==> src/rtl/band_bar_driver_pkg.sv <==
// band_bar_driver_pkg
// Shared definitions for the band bar display driver:
//   - default configuration values for the driver and its bus interface
//   - TOTAL_BITS / LED_STEP for the default configuration
//   - FSM state encoding
//   - thermometer encoder that turns a held peak into a lit-LED bar
package band_bar_driver_pkg;

    localparam int DEF_NUM_BANDS   = 4;
    localparam int DEF_ENERGY_BITS = 8;
    localparam int DEF_BAR_LEDS    = 8;
    localparam int DEF_HOLD_FRAMES = 8;
    localparam int DEF_DECAY_STEP  = 4;
    localparam int DEF_SCLK_DIV    = 4;

    // Bits shifted per frame and energy span covered by one LED.
    localparam int TOTAL_BITS = DEF_NUM_BANDS * DEF_BAR_LEDS;
    localparam int LED_STEP   = (1 << DEF_ENERGY_BITS) / DEF_BAR_LEDS;

    typedef enum logic [2:0] {
        IDLE,
        LOAD,
        SHIFT_LO,
        SHIFT_HI,
        LATCH
    } bar_state_e;

    // LED k is lit iff peak > k*step. The loop bound is fixed at 32 so the
    // function stays static; bits at or above 'leds' are always zero.
    function automatic logic [31:0] therm_encode(input logic [31:0] peak,
                                                 input int          leds,
                                                 input int          step);
        logic [31:0] code;
        code = '0;
        for (int k = 0; k < 32; k++) begin
            if ((k < leds) && (peak > 32'(k * step))) begin
                code[k] = 1'b1;
            end
        end
        return code;
    endfunction

endpackage

==> src/rtl/band_bar_driver_if.sv <==
// band_bar_driver_if
// Bundles the frame input and the display/status outputs of band_bar_driver.
//   master : frame source side (drives frame_valid, band_energy)
//   slave  : driver side (drives serial chain, status and debug outputs)
// Signals:
//   frame_valid  one-cycle strobe, band_energy valid in that cycle
//   band_energy  NUM_BANDS x ENERGY_BITS, band 0 in the LSBs
//   ser_data / ser_clk / ser_latch  to the 74HC595-style chain
//   busy         frame being processed or shifted
//   overrun      sticky, a frame arrived while busy
//   peak_level   current held peaks, band 0 in the LSBs
interface band_bar_driver_if
    import band_bar_driver_pkg::*;
#(
    parameter int NUM_BANDS   = DEF_NUM_BANDS,
    parameter int ENERGY_BITS = DEF_ENERGY_BITS
);
    logic                               frame_valid;
    logic [NUM_BANDS*ENERGY_BITS-1:0]   band_energy;
    logic                               ser_data;
    logic                               ser_clk;
    logic                               ser_latch;
    logic                               busy;
    logic                               overrun;
    logic [NUM_BANDS*ENERGY_BITS-1:0]   peak_level;

    modport master (
        output frame_valid, band_energy,
        input  ser_data, ser_clk, ser_latch, busy, overrun, peak_level
    );

    modport slave (
        input  frame_valid, band_energy,
        output ser_data, ser_clk, ser_latch, busy, overrun, peak_level
    );

endinterface

==> src/rtl/band_bar_driver_peak_hold_cell.sv <==
// peak_hold_cell
// Peak-hold with linear decay for one band. On each accept strobe:
//   energy >= peak       : take the new peak and restart the hold counter
//   hold counter running : count it down, keep the peak
//   hold expired         : peak = max(energy, peak - DECAY_STEP clamped at 0)
// Ports:
//   clk, rst  clock, asynchronous active-high reset
//   accept    one-cycle update strobe
//   energy    this band's energy for the accepted frame
//   peak      registered held peak
module peak_hold_cell #(
    parameter int ENERGY_BITS = 8,
    parameter int HOLD_FRAMES = 8,
    parameter int DECAY_STEP  = 4
) (
    input  logic                   clk,
    input  logic                   rst,
    input  logic                   accept,
    input  logic [ENERGY_BITS-1:0] energy,
    output logic [ENERGY_BITS-1:0] peak
);

    localparam int HOLD_W = $clog2(HOLD_FRAMES + 1);

    logic [HOLD_W-1:0]      hold;
    logic [ENERGY_BITS-1:0] decayed;

    // peak - DECAY_STEP, clamped at zero instead of wrapping.
    function automatic logic [ENERGY_BITS-1:0] sat0_decay(input logic [ENERGY_BITS-1:0] p);
        logic signed [32:0] diff;
        diff = $signed({1'b0, 32'(p)}) - $signed(33'(DECAY_STEP));
        if (diff < 0) begin
            return '0;
        end
        return ENERGY_BITS'(diff);
    endfunction

    assign decayed = sat0_decay(peak);

    always_ff @(posedge clk or posedge rst) begin
        if (rst) begin
            peak <= '0;
            hold <= '0;
        end else if (accept) begin
            if (energy >= peak) begin
                peak <= energy;
                hold <= HOLD_W'(HOLD_FRAMES);
            end else if (hold != '0) begin
                hold <= hold - 1'b1;
            end else begin
                peak <= (energy > decayed) ? energy : decayed;
            end
        end
    end

endmodule

==> src/rtl/band_bar_driver.sv <==
// band_bar_driver
// Display stage of the spectrum analyzer: keeps a peak-hold/decay value per
// band, converts each peak to a thermometer bar and shifts all bars MSB first
// (band NUM_BANDS-1, LED BAR_LEDS-1 first) into an external 74HC595-style
// chain, followed by one latch pulse.
// Ports:
//   clk  single clock, rising edge
//   rst  asynchronous active-high reset
//   bus  band_bar_driver_if.slave: frame_valid/band_energy in;
//        ser_data/ser_clk/ser_latch/busy/overrun/peak_level out (all registered)
module band_bar_driver
    import band_bar_driver_pkg::*;
#(
    parameter int NUM_BANDS   = DEF_NUM_BANDS,
    parameter int ENERGY_BITS = DEF_ENERGY_BITS,
    parameter int BAR_LEDS    = DEF_BAR_LEDS,
    parameter int HOLD_FRAMES = DEF_HOLD_FRAMES,
    parameter int DECAY_STEP  = DEF_DECAY_STEP,
    parameter int SCLK_DIV    = DEF_SCLK_DIV
) (
    input  logic              clk,
    input  logic              rst,
    band_bar_driver_if.slave  bus
);

    localparam int TOT_BITS = NUM_BANDS * BAR_LEDS;
    localparam int STEP     = (1 << ENERGY_BITS) / BAR_LEDS;
    localparam int CNT_W    = (TOT_BITS > 1) ? $clog2(TOT_BITS) : 1;
    localparam int DIV_W    = $clog2(SCLK_DIV + 1);

    bar_state_e             state, state_nxt;
    logic [DIV_W-1:0]       div_cnt, div_nxt;
    logic [CNT_W-1:0]       bit_cnt, bit_nxt;
    logic [TOT_BITS-1:0]    shreg, shreg_nxt;
    logic [TOT_BITS-1:0]    therm_all;
    logic                   accept;
    logic                   div_last;
    logic                   bit_last;

    logic                   ser_data_q;
    logic                   ser_clk_q;
    logic                   ser_latch_q;
    logic                   busy_q;
    logic                   overrun_q;

    logic [ENERGY_BITS-1:0] peaks [NUM_BANDS];

    // ---- per-band peak hold ----
    for (genvar b = 0; b < NUM_BANDS; b++) begin : g_band
        peak_hold_cell #(
            .ENERGY_BITS (ENERGY_BITS),
            .HOLD_FRAMES (HOLD_FRAMES),
            .DECAY_STEP  (DECAY_STEP)
        ) u_cell (
            .clk    (clk),
            .rst    (rst),
            .accept (accept),
            .energy (bus.band_energy[b*ENERGY_BITS +: ENERGY_BITS]),
            .peak   (peaks[b])
        );
        assign bus.peak_level[b*ENERGY_BITS +: ENERGY_BITS] = peaks[b];
    end

    // Bars laid out so band NUM_BANDS-1 / LED BAR_LEDS-1 sits at the MSB.
    always_comb begin
        therm_all = '0;
        for (int b = 0; b < NUM_BANDS; b++) begin
            therm_all[b*BAR_LEDS +: BAR_LEDS] =
                BAR_LEDS'(therm_encode(32'(peaks[b]), BAR_LEDS, STEP));
        end
    end

    assign div_last = (div_cnt == DIV_W'(SCLK_DIV - 1));
    assign bit_last = (bit_cnt == CNT_W'(TOT_BITS - 1));

    // ---- sequencer: next state ----
    always_comb begin
        state_nxt = state;
        div_nxt   = div_cnt;
        bit_nxt   = bit_cnt;
        shreg_nxt = shreg;
        accept    = 1'b0;
        unique case (state)
            IDLE: begin
                if (bus.frame_valid) begin
                    accept    = 1'b1;
                    state_nxt = LOAD;
                end
            end
            LOAD: begin
                shreg_nxt = therm_all;
                bit_nxt   = '0;
                div_nxt   = '0;
                state_nxt = SHIFT_LO;
            end
            SHIFT_LO: begin
                if (div_last) begin
                    div_nxt   = '0;
                    state_nxt = SHIFT_HI;
                end else begin
                    div_nxt = div_cnt + 1'b1;
                end
            end
            SHIFT_HI: begin
                if (div_last) begin
                    div_nxt   = '0;
                    shreg_nxt = shreg << 1;
                    bit_nxt   = bit_cnt + 1'b1;
                    state_nxt = bit_last ? LATCH : SHIFT_LO;
                end else begin
                    div_nxt = div_cnt + 1'b1;
                end
            end
            LATCH: begin
                if (div_last) begin
                    div_nxt   = '0;
                    state_nxt = IDLE;
                end else begin
                    div_nxt = div_cnt + 1'b1;
                end
            end
            default: state_nxt = IDLE;
        endcase
    end

    // ---- sequencer / output registers ----
    // Outputs are decoded from the next state so they line up with the state
    // they belong to. ser_data only reloads on entry to SHIFT_LO, so it never
    // moves while ser_clk is high or during the latch pulse.
    always_ff @(posedge clk or posedge rst) begin
        if (rst) begin
            state       <= IDLE;
            div_cnt     <= '0;
            bit_cnt     <= '0;
            ser_data_q  <= 1'b0;
            ser_clk_q   <= 1'b0;
            ser_latch_q <= 1'b0;
            busy_q      <= 1'b0;
            overrun_q   <= 1'b0;
        end else begin
            state       <= state_nxt;
            div_cnt     <= div_nxt;
            bit_cnt     <= bit_nxt;
            ser_clk_q   <= (state_nxt == SHIFT_HI);
            ser_latch_q <= (state_nxt == LATCH);
            busy_q      <= (state_nxt != IDLE);
            if (state_nxt == SHIFT_LO) begin
                ser_data_q <= shreg_nxt[TOT_BITS-1];
            end
            if (bus.frame_valid && (state != IDLE)) begin
                overrun_q <= 1'b1;
            end
        end
    end

    // Shift register is pure data: reloaded in LOAD before it is ever used.
    always_ff @(posedge clk) begin
        shreg <= shreg_nxt;
    end

    assign bus.ser_data  = ser_data_q;
    assign bus.ser_clk   = ser_clk_q;
    assign bus.ser_latch = ser_latch_q;
    assign bus.busy      = busy_q;
    assign bus.overrun   = overrun_q;

endmodule

==> src/flat_wrapper.sv <==
// flat-port wrapper written by rule: the top's interface ports become plain ports
module band_bar_driver_flat import band_bar_driver_pkg::*;
#(
    parameter int NUM_BANDS   = DEF_NUM_BANDS,
    parameter int ENERGY_BITS = DEF_ENERGY_BITS,
    parameter int BAR_LEDS    = DEF_BAR_LEDS,
    parameter int HOLD_FRAMES = DEF_HOLD_FRAMES,
    parameter int DECAY_STEP  = DEF_DECAY_STEP,
    parameter int SCLK_DIV    = DEF_SCLK_DIV
)
  (clk, rst, bus_frame_valid, bus_band_energy, bus_ser_data, bus_ser_clk, bus_ser_latch, bus_busy, bus_overrun, bus_peak_level);
  band_bar_driver_if #(.NUM_BANDS(NUM_BANDS), .ENERGY_BITS(ENERGY_BITS)) bus_i ();
  input  logic clk;
  input  logic rst;
  input wire logic [$bits(bus_i.frame_valid)-1:0] bus_frame_valid;
  input wire logic [$bits(bus_i.band_energy)-1:0] bus_band_energy;
  output wire logic [$bits(bus_i.ser_data)-1:0] bus_ser_data;
  output wire logic [$bits(bus_i.ser_clk)-1:0] bus_ser_clk;
  output wire logic [$bits(bus_i.ser_latch)-1:0] bus_ser_latch;
  output wire logic [$bits(bus_i.busy)-1:0] bus_busy;
  output wire logic [$bits(bus_i.overrun)-1:0] bus_overrun;
  output wire logic [$bits(bus_i.peak_level)-1:0] bus_peak_level;
  assign bus_i.frame_valid = bus_frame_valid;
  assign bus_i.band_energy = bus_band_energy;
  assign bus_ser_data = bus_i.ser_data;
  assign bus_ser_clk = bus_i.ser_clk;
  assign bus_ser_latch = bus_i.ser_latch;
  assign bus_busy = bus_i.busy;
  assign bus_overrun = bus_i.overrun;
  assign bus_peak_level = bus_i.peak_level;
  band_bar_driver #(.NUM_BANDS(NUM_BANDS), .ENERGY_BITS(ENERGY_BITS), .BAR_LEDS(BAR_LEDS), .HOLD_FRAMES(HOLD_FRAMES), .DECAY_STEP(DECAY_STEP), .SCLK_DIV(SCLK_DIV)) u_core (.clk(clk), .rst(rst), .bus(bus_i));
endmodule
==> config.mk <==
export PLATFORM = asap7
export DESIGN_NAME = band_bar_driver_flat
export DESIGN_NICKNAME = d
export VERILOG_FILES = /design/src/rtl/band_bar_driver_pkg.sv /design/src/rtl/band_bar_driver_if.sv /design/src/rtl/band_bar_driver_peak_hold_cell.sv /design/src/rtl/band_bar_driver.sv /design/src/flat_wrapper.sv
export SDC_FILE = /design/constraint.sdc
export NUM_CORES = 1
export LEC_CHECK = 0
export BUFFER_PORTS_ARGS = -buffer_cell BUFx2_ASAP7_75t_R
export CAP_MARGIN = 20
export CORE_UTILIZATION = 54
export CORNER = BC
export CTS_CLUSTER_DIAMETER = 40
export DETAILED_ROUTE_END_ITERATION = 10
export PLACE_DENSITY_LB_ADDON = 0.3
export SLEW_MARGIN = 20
export SYNTH_ARGS = -nofsm -noshare
export SYNTH_HDL_FRONTEND = slang
export SYNTH_SLANG_ARGS = --single-unit
==> constraint.sdc <==
# times in ps, capacitances in fF
create_clock -name clk -period 310 [get_ports clk]
set_clock_uncertainty 15 [all_clocks]
set_input_delay 31 -clock clk [delete_from_list [all_inputs] [get_ports clk]]
set_output_delay 31 -clock clk [all_outputs]
set_load 0.5 [all_outputs]
==> run summary, run 1 <==
Total track usage: 9.87%
Sequential share of the synthesized area: 30.5%
WL final: 2130 µm
Hpwl dp: 1570 µm
Leak Pwr: 73.2 nW
Fin area: 123 µm²
Main flop type after synthesis: DFFASRHQNx1
Inserted Diodes: 0
Worst setup EP type: flip-flop
RSZ-0062 raised after global routing: false
Worst-case reg-to-reg path depth: 8
Clock sinks: 95
Worst skew pair latency: 50 ps
# IOs: 72
Number of routed nets with antenna violations: 0
Filler cells: 1086
Max Cap Viol: 0
Final routed DRC violation total: 0
Die area: 263 µm²
Share of the synthesized area in the top cell type: 21.9%
Nets: 1048
Tmin final: 303 ps
First-pass iteration count of the detailed router: 4
Setup-failing EPs final: 0
Htree depth: 3
Status: completed
TritonCTS buffer count: 9
M4 routed WL: 180 µm
Cell taking the most area after synthesis: DFFASRHQNx1
Library cells used by synthesis: 44
Largest cells by area after synthesis: DFFASRHQNx1, DFFHQNx1, AO21x1, AOI21x1, OA211x2
Hold depth: 4
WP data required: 330 ps
Fraction of layout cells with a size suffix above 1: 36.6%
First-pass GRT wire length: 3540 µm
Least-Margin Pin Slew: 148 ps
Syn Area/Cell: 0.127 µm²
Post-DR wirelength/cell: 1.89 µm
Number of global-route vias before repair: 7770
Critical path launch point type: flip-flop
I/O Buffers: 71
Cell Count, Final, Fillers Out: 1122
Via/cell ratio: 7.71
Clk buf depth: 2
DRT iter0 DRCs: 173
Mapped cell area: 109 µm²
Worst min path class: in -> reg
Syn. warnings: 1
Routed M2 length: 814 µm
Max-slew headroom: 53.8%
Area delta synth->final: 12.7%
Utilization after layout: 61.9%
Placement Rows: 52
Data arrival time of the worst path: 323 ps
Most frequent cell after synthesis: INVx1
Final hold vios: 0
Worst-path fanout max: 12
Vias: 8650
Multi-input gate area: 66.4 µm²
Crit Path Class: reg -> reg
Die height: 16.2 µm
Setup TNS: 0 ps
Ys async rst share: 66.3%
Top cells by count, synth: INVx1, AO21x1, DFFASRHQNx1
Max Slew Vio Count: 0
Total grt overflow: 0
VDD IR max: 0.00462 V
TritonCTS clock tree: built
DP Area: 118 µm²
Largest net degree at the start of global routing: 43
Register area: 33.2 µm²
Starting density of the core: 54.9%
Seq cells post-synth: 95
Final worst setup slack: 6.84 ps
F_max: 3300 MHz
Root Driver: BUFx4
Tcrit/Tclk final: 97.8%
Die Wd: 16.2 µm
Core area: 199 µm²
PwrDens: 14800 nW/µm²
Dpl ws: 14.4 ps
Post-Synthesis Cells: 857
Gpl congestion: 0.585
M3 WL: 1080 µm
Placed Cells: 1068
Register clock-pin slew on the reported worst setup and hold paths: 20 ps
flip-flops by register name, indices dropped and copies added (netlist names):
signal                     count
u_core.g_band.u_cell.peak     32
u_core.shreg                  32
u_core.g_band.u_cell.hold     16
u_core.bit_cnt                 5
u_core.div_cnt                 3
u_core.state                   2
u_core.bus.busy                1
u_core.bus.overrun             1
u_core.bus.ser_clk             1
u_core.bus.ser_data            1
u_core.bus.ser_latch           1
power breakdown:
group	switching (mW)	internal (mW)	leakage [nW]
Sequential	0.132	0.634	12.2
Clock	0.151	0.126	1.29
Combinational	0.387	0.385	59.7
Total	0.670	1.15	73.2
stage by stage:
step	power [mW]	hold WS [ps]
2_1_floorplan	1.46	16.7
3_3_place_gp	1.53	19.7
3_5_place_dp	1.54	20.5
4_1_cts	1.82	1.69
5_1_grt	1.88	1.64
6_report	1.82	3.55
cell usage in the layout (no fill, tap or decap), types with 4 or more instances in the layout:
master / Yosys / final
XNOR2x2: 9 / 9
TIEHIx1: 1 / 63
AOI21x1: 45 / 45
AND2x2: 44 / 44
AO32x1: 21 / 21
OR3x1: 36 / 36
AO31x2: 5 / 5
OR5x1: 7 / 7
OA21x2: 33 / 33
BUFx2: 52 / 112
OA211x2: 43 / 43
MAJx2: 9 / 9
OA22x2: 8 / 8
OAI22x1: 9 / 9
XOR2x2: 5 / 5
AO22x1: 15 / 15
AO221x1: 8 / 8
DFFHQNx1: 32 / 32
OR4x1: 10 / 10
AND5x1: 7 / 7
AND3x1: 22 / 22
OAI21x1: 28 / 28
BUFx3: 14 / 41
NAND3x1: 10 / 10
INVx1: 91 / 90
AOI22x1: 4 / 4
NOR2x1: 19 / 19
OR2x2: 33 / 33
DFFASRHQNx1: 63 / 63
AO21x1: 73 / 73
NAND2x1: 38 / 38
AOI211x1: 6 / 6
AND4x1: 25 / 25
BUFx4: 0 / 10
AOI221x1: 11 / 11
OA222x2: 5 / 5
per-layer routing:
metal / GRT usage [%] / share of wire [%] / vias to the layer above
M5: 2.47 / 2.1 / 0
M6: 0 / 0 / 0
M2: 23.3 / 38 / 4781
M3: 20.3 / 51 / 454
M7: 0 / 0 / -
M4: 1.97 / 8.5 / 43
M1: - / - / 3372
layout make-up:
type	count	share of cell area, %
inverters	93	3.35
repair buffers	151	9.50
flip-flops and latches	95	27.0
tie cells	63	2.24
multi-input cells	600	54.0
well taps	104	2.47
clock buffers	16	1.39
cells by family (layout without fill, tap and decap cells):
group	count (synthesis)	after routing	synth area share (%)
flip-flops	95	95	30.5
AND/OR/NAND/NOR	258	258	22.7
AO/OA/AOI/OAI	319	319	35.0
buffers and inverters	161	260	8.62
XOR/XNOR	14	14	2.06
other	1	63	0.0401
adder cells (fa/ha/maj)	9	9	1.08
worst max-delay path, cell delays in order, from the launching register on:
cell and delay [ps]:
DFFASRHQNx1 68, AND5x1 33, OR2x2 20, AO32x1 24, OR4x1 30, OR5x1 31, OAI21x1 21, AND4x1 27
AO221x2 16
worst paths after layout:
check | from | endpoint | slack [ps]
max reg2reg | u_core.g_band[0].u_cell.peak[6]$_DFFE_PP0P_ | u_core.g_band[0].u_cell.peak[2]$_DFFE_PP0P_ | 7
min reg2reg | u_core.shreg[0]$_DFFE_PP_ | u_core.shreg[0]$_DFFE_PP_ | 20
min in group asynchronous | rst | u_core.g_band[1].u_cell.peak[4]$_DFFE_PP0P_ | 6
min | bus_band_energy[28] | u_core.g_band[3].u_cell.peak[4]$_DFFE_PP0P_ | 4
max in group asynchronous | rst | u_core.bit_cnt[4]$_DFFE_PP0P_ | 193
max | u_core.g_band[0].u_cell.peak[6]$_DFFE_PP0P_ | u_core.g_band[0].u_cell.peak[2]$_DFFE_PP0P_ | 7
timing repair:
action | CTS | global route
setup buffers | 0 | 0
hold buffers | 38 | 0
gates resized for setup | 0 | 0
endpoints found under the hold margin | 43 | 0
Power figures use the tool's default switching activity.
==> inputs of run 2 (changes only) <==
PLACE_DENSITY = 0.83   (was default)
PLACE_DENSITY_LB_ADDON = default   (was 0.3)
==> run summary, run 2 (same netlist as run 1, synthesis figures left out) <==
Hpwl dp: 1590 µm (+1.3%)
Top flop regs: u_core.g_band.u_cell.peak (32), u_core.shreg (32), u_core.g_band.u_cell.hold (16)
Commonest non-fill, non-tap cells in the layout: BUFx2, INVx1, AO21x1
Most common cell after layout, fill and taps aside: BUFx2
Crit Path Class: reg -> reg
Placement Rows: 52 (unchanged)
DP Area: 118 µm² (-0.30%)
Worst setup EP type: flip-flop
Worst hold slack: 3.23 ps (-0.319 ps)
Post-CTS setup buffers: 0 (unchanged)
Hold endpoint: u_core.g_band[2].u_cell.peak[7]$_DFFE_PP0P_
Register clock-pin slew on the reported worst setup and hold paths: 22 ps (+2 ps)
Total track usage: 10.1% (+0.21 points)
Clock sinks: 95 (unchanged)
Die height: 16.2 µm (unchanged)
Starting density of the core: 54.9% (unchanged)
Core area: 199 µm² (unchanged)
PwrDens: 15000 nW/µm² (+1.7%)
Worst-path fanout max: 10 (-2)
Cell Count, Final, Fillers Out: 1122 (unchanged)
Largest net degree at the start of global routing: 35 (-19%)
Root Driver: BUFx4
I/O Buffers: 71 (unchanged)
Worst hold start: bus_band_energy[23]
Nets: 1048 (unchanged)
Gpl congestion: 0.572 (-2.2%)
Number of routed nets with antenna violations: 0 (unchanged)
CP Cell Sequence: AND5x1, OR2x2, AO32x1, OR4x1, OR5x1, OAI21x1, AND4x1, AO221x2
Fraction of layout cells with a size suffix above 1: 36.6% (unchanged)
Htree depth: 3 (unchanged)
Tmin final: 299 ps (-4.13 ps)
Tcrit/Tclk final: 96.5% (-1.3 points)
Hold depth: 4 (unchanged)
Filler cells: 1032 (-5.0%)
WP data required: 332 ps (+2 ps)
Die Wd: 16.2 µm (unchanged)
First-pass iteration count of the detailed router: 4 (unchanged)
Max Slew Vio Count: 0 (unchanged)
RSZ-0062 raised after global routing: false
Status: completed
Via/cell ratio: 7.78 (+0.91%)
VDD IR max: 0.00473 V (+2.3%)
Critical path launch point type: flip-flop
Dpl ws: 17.8 ps (+3.42 ps)
TritonCTS clock tree: built
DRT iter0 DRCs: 263 (+52%)
Setup TNS: 0 ps (unchanged)
Fin area: 123 µm² (+0.18%)
Slowest cell on the critical path: DFFASRHQNx1
Inserted Diodes: 0 (unchanged)
Final worst setup slack: 11.0 ps (+4.13 ps)
Final routed DRC violation total: 0 (unchanged)
Die area: 263 µm² (unchanged)
Least-Margin Pin Slew: 128 ps (-20.1 ps)
Worst skew pair latency: 51 ps (+2 ps)
Final hold vios: 0 (unchanged)
Max-slew headroom: 60.0% (+6.3 points)
WL final: 2190 µm (+3.0%)
Max Cap Viol: 0 (unchanged)
Worst min path class: in -> reg
Placed Cells: 1064 (-0.37%)
R2r setup slk: 11 ps (+4 ps)
First-pass GRT wire length: 3590 µm (+1.4%)
F_max: 3340 MHz (+1.4%)
R2r endpoint: u_core.g_band[0].u_cell.peak[2]$_DFFE_PP0P_
Worst-case reg-to-reg path depth: 8 (unchanged)
Vias: 8729 (+0.91%)
Total power: 1.85 mW (+1.8%)
Total grt overflow: 0 (unchanged)
Leak Pwr: 73.2 nW (about the same)
Clk buf depth: 2 (unchanged)
Setup-failing EPs final: 0 (unchanged)
Max stage delay on crit path: 67 ps (about the same)
Utilization after layout: 62.0% (+0.11 points)
TritonCTS buffer count: 9 (unchanged)
R2R Path Start: u_core.g_band[0].u_cell.peak[5]$_DFFE_PP0P_
# IOs: 72 (unchanged)
Post-DR wirelength/cell: 1.95 µm (+3.0%)
Data arrival time of the worst path: 322 ps (-2 ps)
Area delta synth->final: 12.9%
Number of global-route vias before repair: 7858 (+1.1%)
[run 2: cell count changes in the layout (fill, tap and decap cells not counted), sizes merged]
cell  change
BUF       -4
INV       +4
[run 2: critical path: cells and delay by family (launching register included)]
family / cells / cell delay (ps)
simple gates: 5 / 141
flops: 1 / 67
compound gates: 3 / 61
[run 2: cell type report]
| cell class | instances | area [µm²] | share of cell area, % |
|---|---|---|---|
| clock buffer | 12 | 1.66 | 1.35 |
| clock inverter | 4 | 0.321 | 0.261 |
| inverter | 93 | 4.11 | 3.34 |
| multi-input combinational | 600 | 66.4 | 53.9 |
| sequential | 95 | 33.2 | 27.0 |
| tap | 104 | 3.03 | 2.46 |
| tie | 63 | 2.76 | 2.24 |
| timing repair buffer | 151 | 11.6 | 9.44 |
[run 2: per-layer routing]
layer | vias up | global-route usage (%) | wire, µm
M1 | 3372 | - | -
M2 | 4745 | 23.7 | 801
M3 | 561 | 20.5 | 1100
M4 | 51 | 2.47 | 236
M5 | 0 | 2.34 | 49
M6 | 0 | 0 | 0
M7 | - | 0 | 0
[run 2: what timing repair did]
action                                 in CTS  in global routing
resized for setup                           0                  0
hold buffers                               41                  1
endpoints found under the hold margin      64                  1
[run 2: where the power goes]
group	switching, mW	internal (mW)	total (mW)
clock	0.168	0.146	0.314
sequential	0.135	0.633	0.768
combinational	0.384	0.383	0.767
total	0.687	1.16	1.85
[run 2: worst max path at each step]
| stage | to | startpoint | cells past startpoint | slack (ps) |
|---|---|---|---|---|
| 5_1_grt | u_core.g_band[0].u_cell.peak[2]$_DFFE_PP0P_ | u_core.g_band[0].u_cell.peak[5]$_DFFE_PP0P_ | 8 | 4 |
| 3_5_place_dp | u_core.g_band[0].u_cell.peak[2]$_DFFE_PP0P_ | u_core.g_band[0].u_cell.peak[5]$_DFFE_PP0P_ | 8 | 18 |
| 6_report | u_core.g_band[0].u_cell.peak[2]$_DFFE_PP0P_ | u_core.g_band[0].u_cell.peak[5]$_DFFE_PP0P_ | 8 | 11 |
| 4_1_cts | u_core.g_band[0].u_cell.peak[2]$_DFFE_PP0P_ | u_core.g_band[0].u_cell.peak[5]$_DFFE_PP0P_ | 8 | 13 |
| 2_1_floorplan | u_core.g_band[1].u_cell.peak[3]$_DFFE_PP0P_ | u_core.g_band[1].u_cell.peak[3]$_DFFE_PP0P_ | 9 | 25 |
| 3_3_place_gp | u_core.g_band[0].u_cell.peak[2]$_DFFE_PP0P_ | u_core.g_band[0].u_cell.peak[5]$_DFFE_PP0P_ | 8 | 21 |
